[src/rtl/mem_bist_pkg.sv]
// Shared types and helpers for the memory BIST controller: pattern modes,
// FSM states and the Galois LFSR tap table.
package mem_bist_pkg;

   typedef enum logic [1:0] {
      CLEAR   = 2'b00,
      ADDR    = 2'b01,
      RAND    = 2'b10,
      CHECKER = 2'b11
   } mode_e;

   typedef enum logic [2:0] {
      IDLE  = 3'd0,
      WRITE = 3'd1,
      READ  = 3'd2,
      DRAIN = 3'd3,
      DONE  = 3'd4
   } state_e;

   // Right-shifting Galois masks for maximal-length sequences; widths outside
   // the table fall back to a short but non-degenerate polynomial.
   function automatic logic [31:0] lfsr_taps(input int unsigned w);
      logic [31:0] t;
      case (w)
         2:       t = 32'h0000_0003;
         3:       t = 32'h0000_0006;
         4:       t = 32'h0000_000C;
         5:       t = 32'h0000_0014;
         6:       t = 32'h0000_0030;
         7:       t = 32'h0000_0060;
         8:       t = 32'h0000_00B8;
         9:       t = 32'h0000_0110;
         10:      t = 32'h0000_0240;
         11:      t = 32'h0000_0500;
         12:      t = 32'h0000_0E08;
         13:      t = 32'h0000_1C80;
         14:      t = 32'h0000_3802;
         15:      t = 32'h0000_6000;
         16:      t = 32'h0000_D008;
         17:      t = 32'h0001_2000;
         18:      t = 32'h0002_0400;
         19:      t = 32'h0007_2000;
         20:      t = 32'h0009_0000;
         21:      t = 32'h0014_0000;
         22:      t = 32'h0030_0000;
         23:      t = 32'h0042_0000;
         24:      t = 32'h00E1_0000;
         default: t = (32'h1 << (w - 1)) | 32'h1;
      endcase
      return t;
   endfunction

endpackage

[src/rtl/mem_bist_if.sv]
// Control/status and memory-port bundle for one BIST controller; the master
// side is the controller, the slave side is the test logic plus the memory.
interface mem_bist_if #(
   parameter int AW  = 5,
   parameter int DW  = 8,
   parameter int ECW = 8
);

   logic           start;
   logic [1:0]     mode;
   logic [DW-1:0]  seed;
   logic           busy;
   logic           done;
   logic           pass;
   logic [ECW-1:0] err_count;
   logic [AW-1:0]  first_err_addr;
   logic           mem_write;
   logic           mem_read;
   logic [AW-1:0]  mem_addr;
   logic [DW-1:0]  mem_data_in;
   logic [DW-1:0]  mem_data_out;

   modport master (
      input  start, mode, seed, mem_data_out,
      output busy, done, pass, err_count, first_err_addr,
             mem_write, mem_read, mem_addr, mem_data_in
   );

   modport slave (
      output start, mode, seed, mem_data_out,
      input  busy, done, pass, err_count, first_err_addr,
             mem_write, mem_read, mem_addr, mem_data_in
   );

endinterface

[src/rtl/mem_bist_lfsr.sv]
// Galois LFSR used for the random pattern; load has priority over step.
module mem_bist_lfsr
   import mem_bist_pkg::*;
#(
   parameter int DW = 8
) (
   input  logic          clk,
   input  logic          rst,
   input  logic          load,
   input  logic [DW-1:0] seed,
   input  logic          step,
   output logic [DW-1:0] q
);

   localparam logic [DW-1:0] TAPS = DW'(lfsr_taps(DW));

   // Reset to a non-zero state so a step without a prior load never locks up.
   always_ff @(posedge clk or posedge rst) begin
      if (rst) begin
         q <= DW'(1);
      end else if (load) begin
         q <= seed;
      end else if (step) begin
         q <= q[0] ? ((q >> 1) ^ TAPS) : (q >> 1);
      end
   end

endmodule

[src/rtl/mem_bist_ctrl.sv]
// Memory BIST controller: write-all pass, pipelined read/compare pass, then a
// done pulse with pass flag, saturating error count and first failing address.
module mem_bist_ctrl
   import mem_bist_pkg::*;
#(
   parameter int AW     = 5,
   parameter int DW     = 8,
   parameter int RD_LAT = 1,
   parameter int ECW    = 8
) (
   input logic        clk,
   input logic        rst,
   mem_bist_if.master bus
);

   localparam logic [AW-1:0] LAST_ADDR = '1;
   localparam logic [DW-1:0] TAPS      = DW'(lfsr_taps(DW));

   state_e         state;
   mode_e          mode_q;
   logic [DW-1:0]  seed_q;
   logic [DW-1:0]  exp_q;
   logic [2:0]     drain_cnt;

   logic           start_ok;
   logic           at_last;
   logic [AW-1:0]  addr_inc;
   logic [DW-1:0]  seed_in_fix;
   logic [DW-1:0]  rnd_next;

   logic           lfsr_load;
   logic           lfsr_step;
   logic [DW-1:0]  lfsr_seed;
   logic [DW-1:0]  lfsr_q;

   logic           pipe_v [RD_LAT];
   logic [DW-1:0]  pipe_e [RD_LAT];
   logic [AW-1:0]  pipe_a [RD_LAT];
   logic           mismatch;

   function automatic logic [DW-1:0] pattern(input mode_e m,
                                             input logic [AW-1:0] a,
                                             input logic [DW-1:0] rnd);
      logic [DW-1:0] r;
      r = '0;
      case (m)
         CLEAR:   r = '0;
         ADDR:    r = DW'(a);
         RAND:    r = rnd;
         CHECKER: begin
            for (int i = 0; i < DW; i++) begin
               r[i] = (i < (DW / 2) * 2) && ((i % 2) == 1);
            end
            if (a[0]) begin
               r = ~r;
            end
         end
         default: r = '0;
      endcase
      return r;
   endfunction

   assign start_ok    = (state == IDLE) && bus.start;
   assign at_last     = (bus.mem_addr == LAST_ADDR);
   assign addr_inc    = bus.mem_addr + AW'(1);
   assign seed_in_fix = (bus.seed == '0) ? DW'(1) : bus.seed;

   // The LFSR holds the value for the location currently on the bus, so the
   // registered data/expected value for the next location is one step ahead.
   assign rnd_next = lfsr_q[0] ? ((lfsr_q >> 1) ^ TAPS) : (lfsr_q >> 1);

   always_comb begin
      lfsr_load = 1'b0;
      lfsr_step = 1'b0;
      lfsr_seed = seed_q;
      case (state)
         IDLE: begin
            if (bus.start) begin
               lfsr_load = 1'b1;
               lfsr_seed = seed_in_fix;
            end
         end
         WRITE: begin
            if (at_last) begin
               lfsr_load = 1'b1;
            end else begin
               lfsr_step = 1'b1;
            end
         end
         READ: begin
            lfsr_step = !at_last;
         end
         default: begin
            lfsr_load = 1'b0;
         end
      endcase
   end

   mem_bist_lfsr #(
      .DW(DW)
   ) u_lfsr (
      .clk  (clk),
      .rst  (rst),
      .load (lfsr_load),
      .seed (lfsr_seed),
      .step (lfsr_step),
      .q    (lfsr_q)
   );

   // Sequencer: every memory strobe, address and data word is registered here.
   always_ff @(posedge clk or posedge rst) begin
      if (rst) begin
         state           <= IDLE;
         mode_q          <= CLEAR;
         seed_q          <= '0;
         exp_q           <= '0;
         drain_cnt       <= '0;
         bus.busy        <= 1'b0;
         bus.done        <= 1'b0;
         bus.pass        <= 1'b0;
         bus.mem_write   <= 1'b0;
         bus.mem_read    <= 1'b0;
         bus.mem_addr    <= '0;
         bus.mem_data_in <= '0;
      end else begin
         bus.done <= 1'b0;
         case (state)
            IDLE: begin
               if (bus.start) begin
                  state           <= WRITE;
                  mode_q          <= mode_e'(bus.mode);
                  seed_q          <= seed_in_fix;
                  bus.busy        <= 1'b1;
                  bus.pass        <= 1'b0;
                  bus.mem_write   <= 1'b1;
                  bus.mem_addr    <= '0;
                  bus.mem_data_in <= pattern(mode_e'(bus.mode), '0, seed_in_fix);
               end
            end
            WRITE: begin
               if (at_last) begin
                  state           <= READ;
                  bus.mem_write   <= 1'b0;
                  bus.mem_data_in <= '0;
                  bus.mem_read    <= 1'b1;
                  bus.mem_addr    <= '0;
                  exp_q           <= pattern(mode_q, '0, seed_q);
               end else begin
                  bus.mem_addr    <= addr_inc;
                  bus.mem_data_in <= pattern(mode_q, addr_inc, rnd_next);
               end
            end
            READ: begin
               if (at_last) begin
                  state        <= DRAIN;
                  bus.mem_read <= 1'b0;
                  bus.mem_addr <= '0;
                  exp_q        <= '0;
                  drain_cnt    <= '0;
               end else begin
                  bus.mem_addr <= addr_inc;
                  exp_q        <= pattern(mode_q, addr_inc, rnd_next);
               end
            end
            DRAIN: begin
               if (drain_cnt == 3'(RD_LAT - 1)) begin
                  state <= DONE;
               end else begin
                  drain_cnt <= drain_cnt + 3'd1;
               end
            end
            DONE: begin
               state    <= IDLE;
               bus.busy <= 1'b0;
               bus.done <= 1'b1;
               bus.pass <= (bus.err_count == '0);
            end
            default: begin
               state <= IDLE;
            end
         endcase
      end
   end

   // Each read's expected word travels with its strobe; the tail lines up
   // with the cycle in which the memory presents that read's data.
   always_ff @(posedge clk or posedge rst) begin
      if (rst) begin
         for (int i = 0; i < RD_LAT; i++) begin
            pipe_v[i] <= 1'b0;
            pipe_e[i] <= '0;
            pipe_a[i] <= '0;
         end
      end else begin
         pipe_v[0] <= bus.mem_read;
         pipe_e[0] <= exp_q;
         pipe_a[0] <= bus.mem_addr;
         for (int i = 1; i < RD_LAT; i++) begin
            pipe_v[i] <= pipe_v[i-1];
            pipe_e[i] <= pipe_e[i-1];
            pipe_a[i] <= pipe_a[i-1];
         end
      end
   end

   assign mismatch = pipe_v[RD_LAT-1] && (bus.mem_data_out != pipe_e[RD_LAT-1]);

   // A zero error count doubles as the "no mismatch seen yet" flag, since the
   // counter saturates instead of wrapping back to zero.
   always_ff @(posedge clk or posedge rst) begin
      if (rst) begin
         bus.err_count      <= '0;
         bus.first_err_addr <= '0;
      end else if (start_ok) begin
         bus.err_count      <= '0;
         bus.first_err_addr <= '0;
      end else if (mismatch) begin
         if (bus.err_count != '1) begin
            bus.err_count <= bus.err_count + ECW'(1);
         end
         if (bus.err_count == '0) begin
            bus.first_err_addr <= pipe_a[RD_LAT-1];
         end
      end
   end

endmodule

[src/flat_wrapper.sv]
// flat-port wrapper written by rule: the top's interface ports become plain ports
module mem_bist_ctrl_flat import mem_bist_pkg::*;
#(
   parameter int AW     = 5,
   parameter int DW     = 8,
   parameter int RD_LAT = 1,
   parameter int ECW    = 8
)
  (clk, rst, bus_start, bus_mode, bus_seed, bus_mem_data_out, bus_busy, bus_done, bus_pass, bus_err_count, bus_first_err_addr, bus_mem_write, bus_mem_read, bus_mem_addr, bus_mem_data_in);
  mem_bist_if #(.AW(AW), .DW(DW), .ECW(ECW)) bus_i ();
  input logic clk;
  input logic rst;
  input wire logic [$bits(bus_i.start)-1:0] bus_start;
  input wire logic [$bits(bus_i.mode)-1:0] bus_mode;
  input wire logic [$bits(bus_i.seed)-1:0] bus_seed;
  input wire logic [$bits(bus_i.mem_data_out)-1:0] bus_mem_data_out;
  output wire logic [$bits(bus_i.busy)-1:0] bus_busy;
  output wire logic [$bits(bus_i.done)-1:0] bus_done;
  output wire logic [$bits(bus_i.pass)-1:0] bus_pass;
  output wire logic [$bits(bus_i.err_count)-1:0] bus_err_count;
  output wire logic [$bits(bus_i.first_err_addr)-1:0] bus_first_err_addr;
  output wire logic [$bits(bus_i.mem_write)-1:0] bus_mem_write;
  output wire logic [$bits(bus_i.mem_read)-1:0] bus_mem_read;
  output wire logic [$bits(bus_i.mem_addr)-1:0] bus_mem_addr;
  output wire logic [$bits(bus_i.mem_data_in)-1:0] bus_mem_data_in;
  assign bus_i.start = bus_start;
  assign bus_i.mode = bus_mode;
  assign bus_i.seed = bus_seed;
  assign bus_i.mem_data_out = bus_mem_data_out;
  assign bus_busy = bus_i.busy;
  assign bus_done = bus_i.done;
  assign bus_pass = bus_i.pass;
  assign bus_err_count = bus_i.err_count;
  assign bus_first_err_addr = bus_i.first_err_addr;
  assign bus_mem_write = bus_i.mem_write;
  assign bus_mem_read = bus_i.mem_read;
  assign bus_mem_addr = bus_i.mem_addr;
  assign bus_mem_data_in = bus_i.mem_data_in;
  mem_bist_ctrl #(.AW(AW), .DW(DW), .RD_LAT(RD_LAT), .ECW(ECW)) u_core (.clk(clk), .rst(rst), .bus(bus_i));
endmodule
[config.mk]
export PLATFORM = asap7
export DESIGN_NAME = mem_bist_ctrl_flat
export DESIGN_NICKNAME = d
export VERILOG_FILES = /design/src/rtl/mem_bist_pkg.sv /design/src/rtl/mem_bist_if.sv /design/src/rtl/mem_bist_lfsr.sv /design/src/rtl/mem_bist_ctrl.sv /design/src/flat_wrapper.sv
export SDC_FILE = /design/constraint.sdc
export NUM_CORES = 1
export LEC_CHECK = 0
export BUFFER_PORTS_ARGS = -buffer_cell BUFx2_ASAP7_75t_R
export CELL_PAD_IN_SITES_DETAIL_PLACEMENT = 0
export CELL_PAD_IN_SITES_GLOBAL_PLACEMENT = 1
export CORE_ASPECT_RATIO = 0.75
export CORE_MARGIN = 1
export CORE_UTILIZATION = 45
export CORNER = WC
export CTS_CLUSTER_DIAMETER = 25
export CTS_CLUSTER_SIZE = 10
export DETAILED_ROUTE_END_ITERATION = 16
export PLACE_DENSITY_LB_ADDON = 0.1
export SETUP_SLACK_MARGIN = 2.0
export SYNTH_ARGS = -nofsm -noshare
export SYNTH_HDL_FRONTEND = slang
export SYNTH_SLANG_ARGS = --single-unit
export TNS_END_PERCENT = 1
[constraint.sdc]
# times in ps, capacitances in fF
create_clock -name clk -period 860 [get_ports clk]
set_input_delay 43 -clock clk [delete_from_list [all_inputs] [get_ports clk]]
set_output_delay 43 -clock clk [all_outputs]
set_load 2 [all_outputs]
==> results of run 1 <==
## cell type report
cell class	instances	area share [%]
Sequential cell	77	42.0
Multi-Input combinational cell	240	36.8
Timing Repair Buffer	61	6.41
Tie cell	77	4.84
Inverter	70	4.44
Tap cell	72	3.02
Clock buffer	13	2.31
Clock inverter	2	0.231
## per-stage QoR
| step | util [%] | total power, µW | hold WS [ps] | setup slack (ps) |
|---|---|---|---|---|
| 2_1_floorplan | - | 307 | 53.7 | 347 |
| 3_3_place_gp | 52.1 | 332 | 72.7 | 332 |
| 3_5_place_dp | 52.1 | 334 | 74.1 | 321 |
| 4_1_cts | 53.9 | 389 | 7.45 | 315 |
| 5_1_grt | 53.9 | 404 | 7.93 | 295 |
| 6_report | 53.9 | 388 | 11.4 | 311 |
## logic make-up after synthesis
family	synth area share (%)
compound gates	21.7
other cells	0.0729
simple gates	17.2
flops	48.6
buf+inv	8.67
xor+xnor	3.74
## cell usage in the layout, fill, tap and decap left out
cell         synthesis  final
DFFASRHQNx1         77     77
TIEHIx1              1     77
INVx1               70     69
BUFx2               25     61
AO21x1              35     35
NAND2x1             21     21
OR3x1               18     18
AND3x1              17     17
NOR2x1              16     16
OA211x2             15     15
OA21x2              13     13
OAI21x1             12     12
AOI21x1             11     11
OR2x2               10     10
XNOR2x2             10     10
OR4x1                9      9
AND2x2               9      9
BUFx4                0      9
AND4x1               8      8
AO222x2              7      7
AO32x1               7      7
XOR2x2               4      4
AOI221x1             3      3
AOI211x1             3      3
BUFx10               0      3
OR5x1                2      2
AO221x1              2      2
OAI22x1              2      2
INVx3                0      2
OR3x2                1      1
OA33x2               1      1
NAND3x1              1      1
NOR3x1               1      1
AO22x1               1      1
AOI22x1              1      1
INVx4                0      1
BUFx3                2      1
## state kept, by name, indices dropped and copies added (netlist names), 2 cells and up
signal,count
u_core.bus.first_err_addr,5
u_core.bus.mem_data_in,8
u_core.u_lfsr.q,8
u_core.drain_cnt,3
u_core.pipe_e,8
u_core.seed_q,8
u_core.pipe_a,5
u_core.bus.mem_addr,5
u_core.exp_q,8
u_core.bus.err_count,8
u_core.mode_q,2
u_core.state,3
## metal layers
| metal | part of all wire (%) | track usage, % | vias up | routed length (µm) |
|---|---|---|---|---|
| M2 | 42 | 22.4 | 2384 | 530 |
| M4 | 12 | 3.18 | 34 | 154 |
| M5 | 2.5 | 2.25 | 0 | 32 |
| M3 | 43 | 14.4 | 253 | 552 |
| M1 | - | - | 1575 | - |
| M6 | 0 | 0 | 0 | 0 |
| M7 | 0 | 0 | - | 0 |
## worst max path at each step
stage / startpoint / end / slack (ps) / depth (start not counted)
after floorplan: rst / u_core.u_lfsr.q[0] / 347 / 1
after global placement: u_core.state[0] / u_core.bus.mem_data_in[3] / 332 / 5
after detailed placement: u_core.state[0] / u_core.bus.mem_data_in[3] / 321 / 5
after CTS: u_core.state[0] / u_core.bus.mem_data_in[3] / 315 / 5
after global routing: u_core.state[0] / u_core.bus.mem_data_in[3] / 295 / 5
final: u_core.state[0] / u_core.bus.mem_data_in[3] / 311 / 5
## where the power goes
part | internal (µW) | total, µW | switching [µW]
logic | 94.8 | 187 | 91.4
clock network | 27.8 | 55.6 | 27.7
registers | 116 | 146 | 29.8
## worst min-delay path: stages
cell and delay, ps:
BUFx2 29, INVx1 19, NAND2x1 15, OA21x2 23
## repair_timing
item / CTS / global route
resized for setup: 0 / 0
hold buffers: 8 / 0
endpoints found under the hold margin: 47 / 0
==> flow_summary.json, run 1 <==
{
  "status": "complete, no violations",
  "dieArea_um2": 184,
  "diodes": 0,
  "drt_iter0_drc": 93,
  "postRouteAntennaNets": 0,
  "portBuffers": 51,
  "tritoncts": "built",
  "finalWirelength_um": 1270,
  "grt.total_usage_pct": 8.45,
  "required_ps": 924,
  "grt_first_pass_wirelength_um": 1960,
  "cts_buffer_depth": 2,
  "rows": 36,
  "dpl.hpwl_um": 944,
  "die_x_um": 15.3,
  "holdPathStages": 4,
  "crit_family": "flip-flops",
  "multi_input_area_um2": 25.6,
  "cp_cell_sequence": "AND4x1, BUFx2, AO21x1, OA211x2, AO221x1",
  "syn_inst": 416,
  "finalCritPeriodShare_pct": 63.8,
  "yosysWarnings": 1,
  "slowest_delay_ps": 155,
  "setup_tns_ps": 0,
  "reg2reg_slack_ps": 311,
  "grt_setup_unrepaired": "false",
  "startpoint_type": "register",
  "ys_types": 34,
  "drive_above_1_share_pct": 27.2,
  "fin_cells": 612,
  "cp.buffers_inverters": 1,
  "place_area_um2": 67.2,
  "fill_cells": 739,
  "die_h_um": 12.0,
  "hold_viol": 0,
  "synthTopCellsByArea": "DFFASRHQNx1 49%, AO21x1 5.1%, INVx1 5.1%",
  "seq_area_um2": 29.2,
  "synth.top_cell.area_share_pct": 48.6,
  "root_buffer": "BUFx4",
  "fin_skew_ps": 7.38,
  "hold_path.class": "primary input to register",
  "leakage_uw": 0.646,
  "start_util_pct": 46.5,
  "yosysTopAreaCell": "DFFASRHQNx1",
  "criticalPathCategory": "register to register",
  "postSynth.asyncResetShare_pct": 100,
  "drc_errors": 0,
  "numCtsBuffers": 9,
  "hold_end": "u_core.mode_q[0]",
  "synth.most_common_cell": "DFFASRHQNx1",
  "r2r-end": "u_core.bus.mem_data_in[3]",
  "core_region_area_um2": 129,
  "wl_per_cell_um": 2.07,
  "grt_pass1_vias": 3740,
  "slowest_stage": "DFFASRHQNx1",
  "r2r_cells": 5,
  "timing.fmax_ghz": 1.82,
  "ys_seq_area_share_pct": 48.6,
  "cp.arrival_ps": 613,
  "slew_violations": 0,
  "cts_htree_levels": 3,
  "syn_area_per_cell_um2": 0.144,
  "power_density_nw_per_um2": 5580,
  "drv_cap": 0,
  "vias": 4246,
  "place.gp.congestion": 0.580,
  "clk_latency_ps": 93,
  "globalRouteOverflowTotal": 0,
  "worstMarginPinSlew_ps": 259,
  "path_clk_slew_ps": 37,
  "fin_nets": 557,
  "vdd_ir_drop_max_v": 0.00153,
  "io_pins": 52,
  "syn-cell-area_um2": 60.0,
  "vias_per_cell": 6.94,
  "cts.sinks": 77,
  "netlist_top_cells_count": "77 x DFFASRHQNx1, 70 x INVx1, 35 x AO21x1, 25 x BUFx2, 21 x NAND2x1",
  "cp_max_fo": 13,
  "ys_ff_latch": 77,
  "setup_viol_count_final": 0,
  "syn_to_final_growth_pct": 15.9,
  "r2r-start": "u_core.state[0]",
  "final_area_um2": 69.6,
  "fin_crit_ps": 549,
  "first_pass_iters": 3,
  "crit_path_end_kind": "register",
  "ys.flop_type": "DFFASRHQNx1",
  "place_inst": 589,
  "hold_start": "bus_mode[0]",
  "slew_headroom_pct": 19.0,
  "post-cts-setup-buffer-count": 0,
  "grt_start_max_net_pins": 41
}
Power figures use the tool's default switching activity.
==> inputs of run 2 (changes only) <==
--- a/config.mk
+++ b/config.mk
@@ -10,7 +10,7 @@
 export CELL_PAD_IN_SITES_GLOBAL_PLACEMENT = 1
 export CORE_ASPECT_RATIO = 0.75
 export CORE_MARGIN = 1
-export CORE_UTILIZATION = 45
+export CORE_UTILIZATION = 43
 export CORNER = WC
 export CTS_CLUSTER_DIAMETER = 25
 export CTS_CLUSTER_SIZE = 10
==> constraint.sdc (replaced) <==
# times in ps, capacitances in fF
create_clock -name clk -period 440 [get_ports clk]
set_input_delay 22 -clock clk [delete_from_list [all_inputs] [get_ports clk]]
set_output_delay 22 -clock clk [all_outputs]
set_load 2 [all_outputs]
==> run 2 against run 1 <==
Worst setup slack lost 300 ps. Critical path depth is the same. Register-to-register slack lost 300 ps. Critical path type unchanged. Highest routed layer unchanged.
==> flow_summary.json, run 2 (same netlist as run 1, synthesis figures left out) <==
{
  "status": "complete, no violations",
  "core_region_area_um2": 136,
  "criticalPathCategory": "register to register",
  "post-cts-setup-buffer-count": 0,
  "dpl.hpwl_um": 997,
  "slowest_delay_ps": 114,
  "slowest_stage": "DFFASRHQNx1",
  "timing.fmax_ghz": 2.33,
  "power_density_nw_per_um2": 10600,
  "portBuffers": 51,
  "root_buffer": "BUFx4",
  "reg2reg_slack_ps": 11,
  "grt_start_max_net_pins": 37,
  "path_clk_slew_ps": 39,
  "cp.arrival_ps": 494,
  "cp_max_fo": 6,
  "r2r_cells": 5,
  "cts.sinks": 77,
  "power.internal_uw": 471,
  "grt.total_usage_pct": 8.74,
  "crit_path_end": "u_core.exp_q[2]",
  "cp-startpoint": "u_core.bus.mem_addr[3]",
  "clk_latency_ps": 95,
  "crit_family": "simple AND/OR/NAND/NOR gates",
  "r2r-start": "u_core.bus.mem_addr[3]",
  "numCtsBuffers": 9,
  "cp_cell_sequence": "OR5x1, OR3x2, OR3x1, OA211x2, AOI21x1",
  "seqPwrFrac_pct": 34.3,
  "die_h_um": 12.2,
  "required_ps": 505,
  "place_inst": 621,
  "cts_buffer_depth": 2,
  "drv_cap": 0,
  "hold_start": "bus_mode[0]",
  "leakage_uw": 0.703,
  "clkPwrFrac_pct": 12.8,
  "crit_cells": 5,
  "hold_viol": 0,
  "cts_htree_levels": 3,
  "drt_iter0_drc": 134,
  "io_pins": 52,
  "dieArea_um2": 191,
  "wl_per_cell_um": 2.00,
  "start_util_pct": 44.2,
  "place.gp.congestion": 0.571,
  "die_x_um": 15.6,
  "drive_above_1_share_pct": 32.6,
  "cp.buffers_inverters": 0,
  "worstMarginPinSlew_ps": 180,
  "startpoint_type": "register",
  "fin_skew_ps": 6.88,
  "finalWirelength_um": 1310,
  "final_common_cell": "BUFx2",
  "fin_cells": 657,
  "postRouteAntennaNets": 0,
  "grt_pass1_vias": 3978,
  "drc_errors": 0,
  "swShare_pct": 38.9,
  "syn_to_final_growth_pct": 21.2,
  "vias": 4565,
  "grt_first_pass_wirelength_um": 2090,
  "vias_per_cell": 6.95,
  "final_cell_mix": "96 x BUFx2, 77 x DFFASRHQNx1, 77 x TIEHIx1, 69 x INVx1, 35 x AO21x1",
  "vdd_ir_drop_max_v": 0.00307,
  "globalRouteOverflowTotal": 0,
  "first_pass_iters": 3,
  "finalCritPeriodShare_pct": 97.6,
  "rows": 37,
  "slew_violations": 0,
  "fin_nets": 600,
  "holdPathStages": 5,
  "p_switching_uw": 300,
  "combPwrFrac_pct": 52.9,
  "slew_headroom_pct": 43.7,
  "setup_viol_count_final": 0,
  "diodes": 0,
  "fin_crit_ps": 429,
  "setup_tns_ps": 0,
  "r2r-end": "u_core.exp_q[2]",
  "crit_path_end_kind": "register",
  "hold_path.class": "primary input to register",
  "tritoncts": "built",
  "grt_setup_unrepaired": "true"
}
==> run 2: worst min path at each step <==
stage,endpoint,slack [ps]
floorplan,u_core.bus.mem_data_in[4],33
global placement,u_core.bus.mem_data_in[6],69
detailed placement,u_core.bus.mem_data_in[6],70
CTS,u_core.mode_q[0],3
global route,u_core.mode_q[0],2
finish,u_core.mode_q[0],9
==> run 2: tightest hold or removal path: stages <==
cell     delay (ps)
BUFx2            23
BUFx2            32
INVx1            17
NAND2x1          14
OA21x2           23
==> run 2: power groups by stage <==
stage                     clock (µW)  sequential (µW)  combinational, µW
after floorplan                    0              267                331
after global placement             0              268                403
after detailed placement           0              268                403
after CTS                        101              264                408
after global routing             106              268                430
final                           98.8              265                408
==> run 2: what timing repair did <==
item	in CTS	in global routing
hold buffers	21	0
hold endpoints to repair	49	0
gates resized for setup	0	1
endpoints found under the setup margin	0	9
==> run 2: final cells by class <==
type / count / area, µm²
Timing Repair Buffer: 104 / 7.84
Fill cell: 785 / 63.1
Sequential cell: 77 / 29.2
Clock buffer: 10 / 1.12
Multi-Input combinational cell: 240 / 25.6
Tie cell: 77 / 3.37
Tap cell: 74 / 2.16
Inverter: 70 / 3.09
Clock inverter: 5 / 0.423
==> run 2: stage by stage <==
| step | utilization, % | worst slack, ps | hold slack (ps) | power (µW) | cell area (µm²) |
|---|---|---|---|---|---|
| 3_3_place_gp | 51.3 | 20.4 | 69.2 | 671 | 69.7 |
| 2_1_floorplan | - | -11.4 | 32.7 | 599 | 63.4 |
| 4_1_cts | 53.5 | 9.85 | 2.71 | 774 | 72.8 |
| 3_5_place_dp | 51.3 | 15.0 | 69.7 | 671 | 69.7 |
| 5_1_grt | 53.6 | -1.55 | 2.16 | 804 | 72.8 |
| 6_report | 53.6 | 10.7 | 8.56 | 771 | 72.8 |
==> run 2: layer usage <==
layer	GRT usage [%]	up-vias	wire length (µm)
M7	0	-	0
M6	0	0	0
M5	2.37	0	35
M4	3.36	43	152
M3	14.5	301	562
M2	23.2	2560	561
M1	-	1661	-
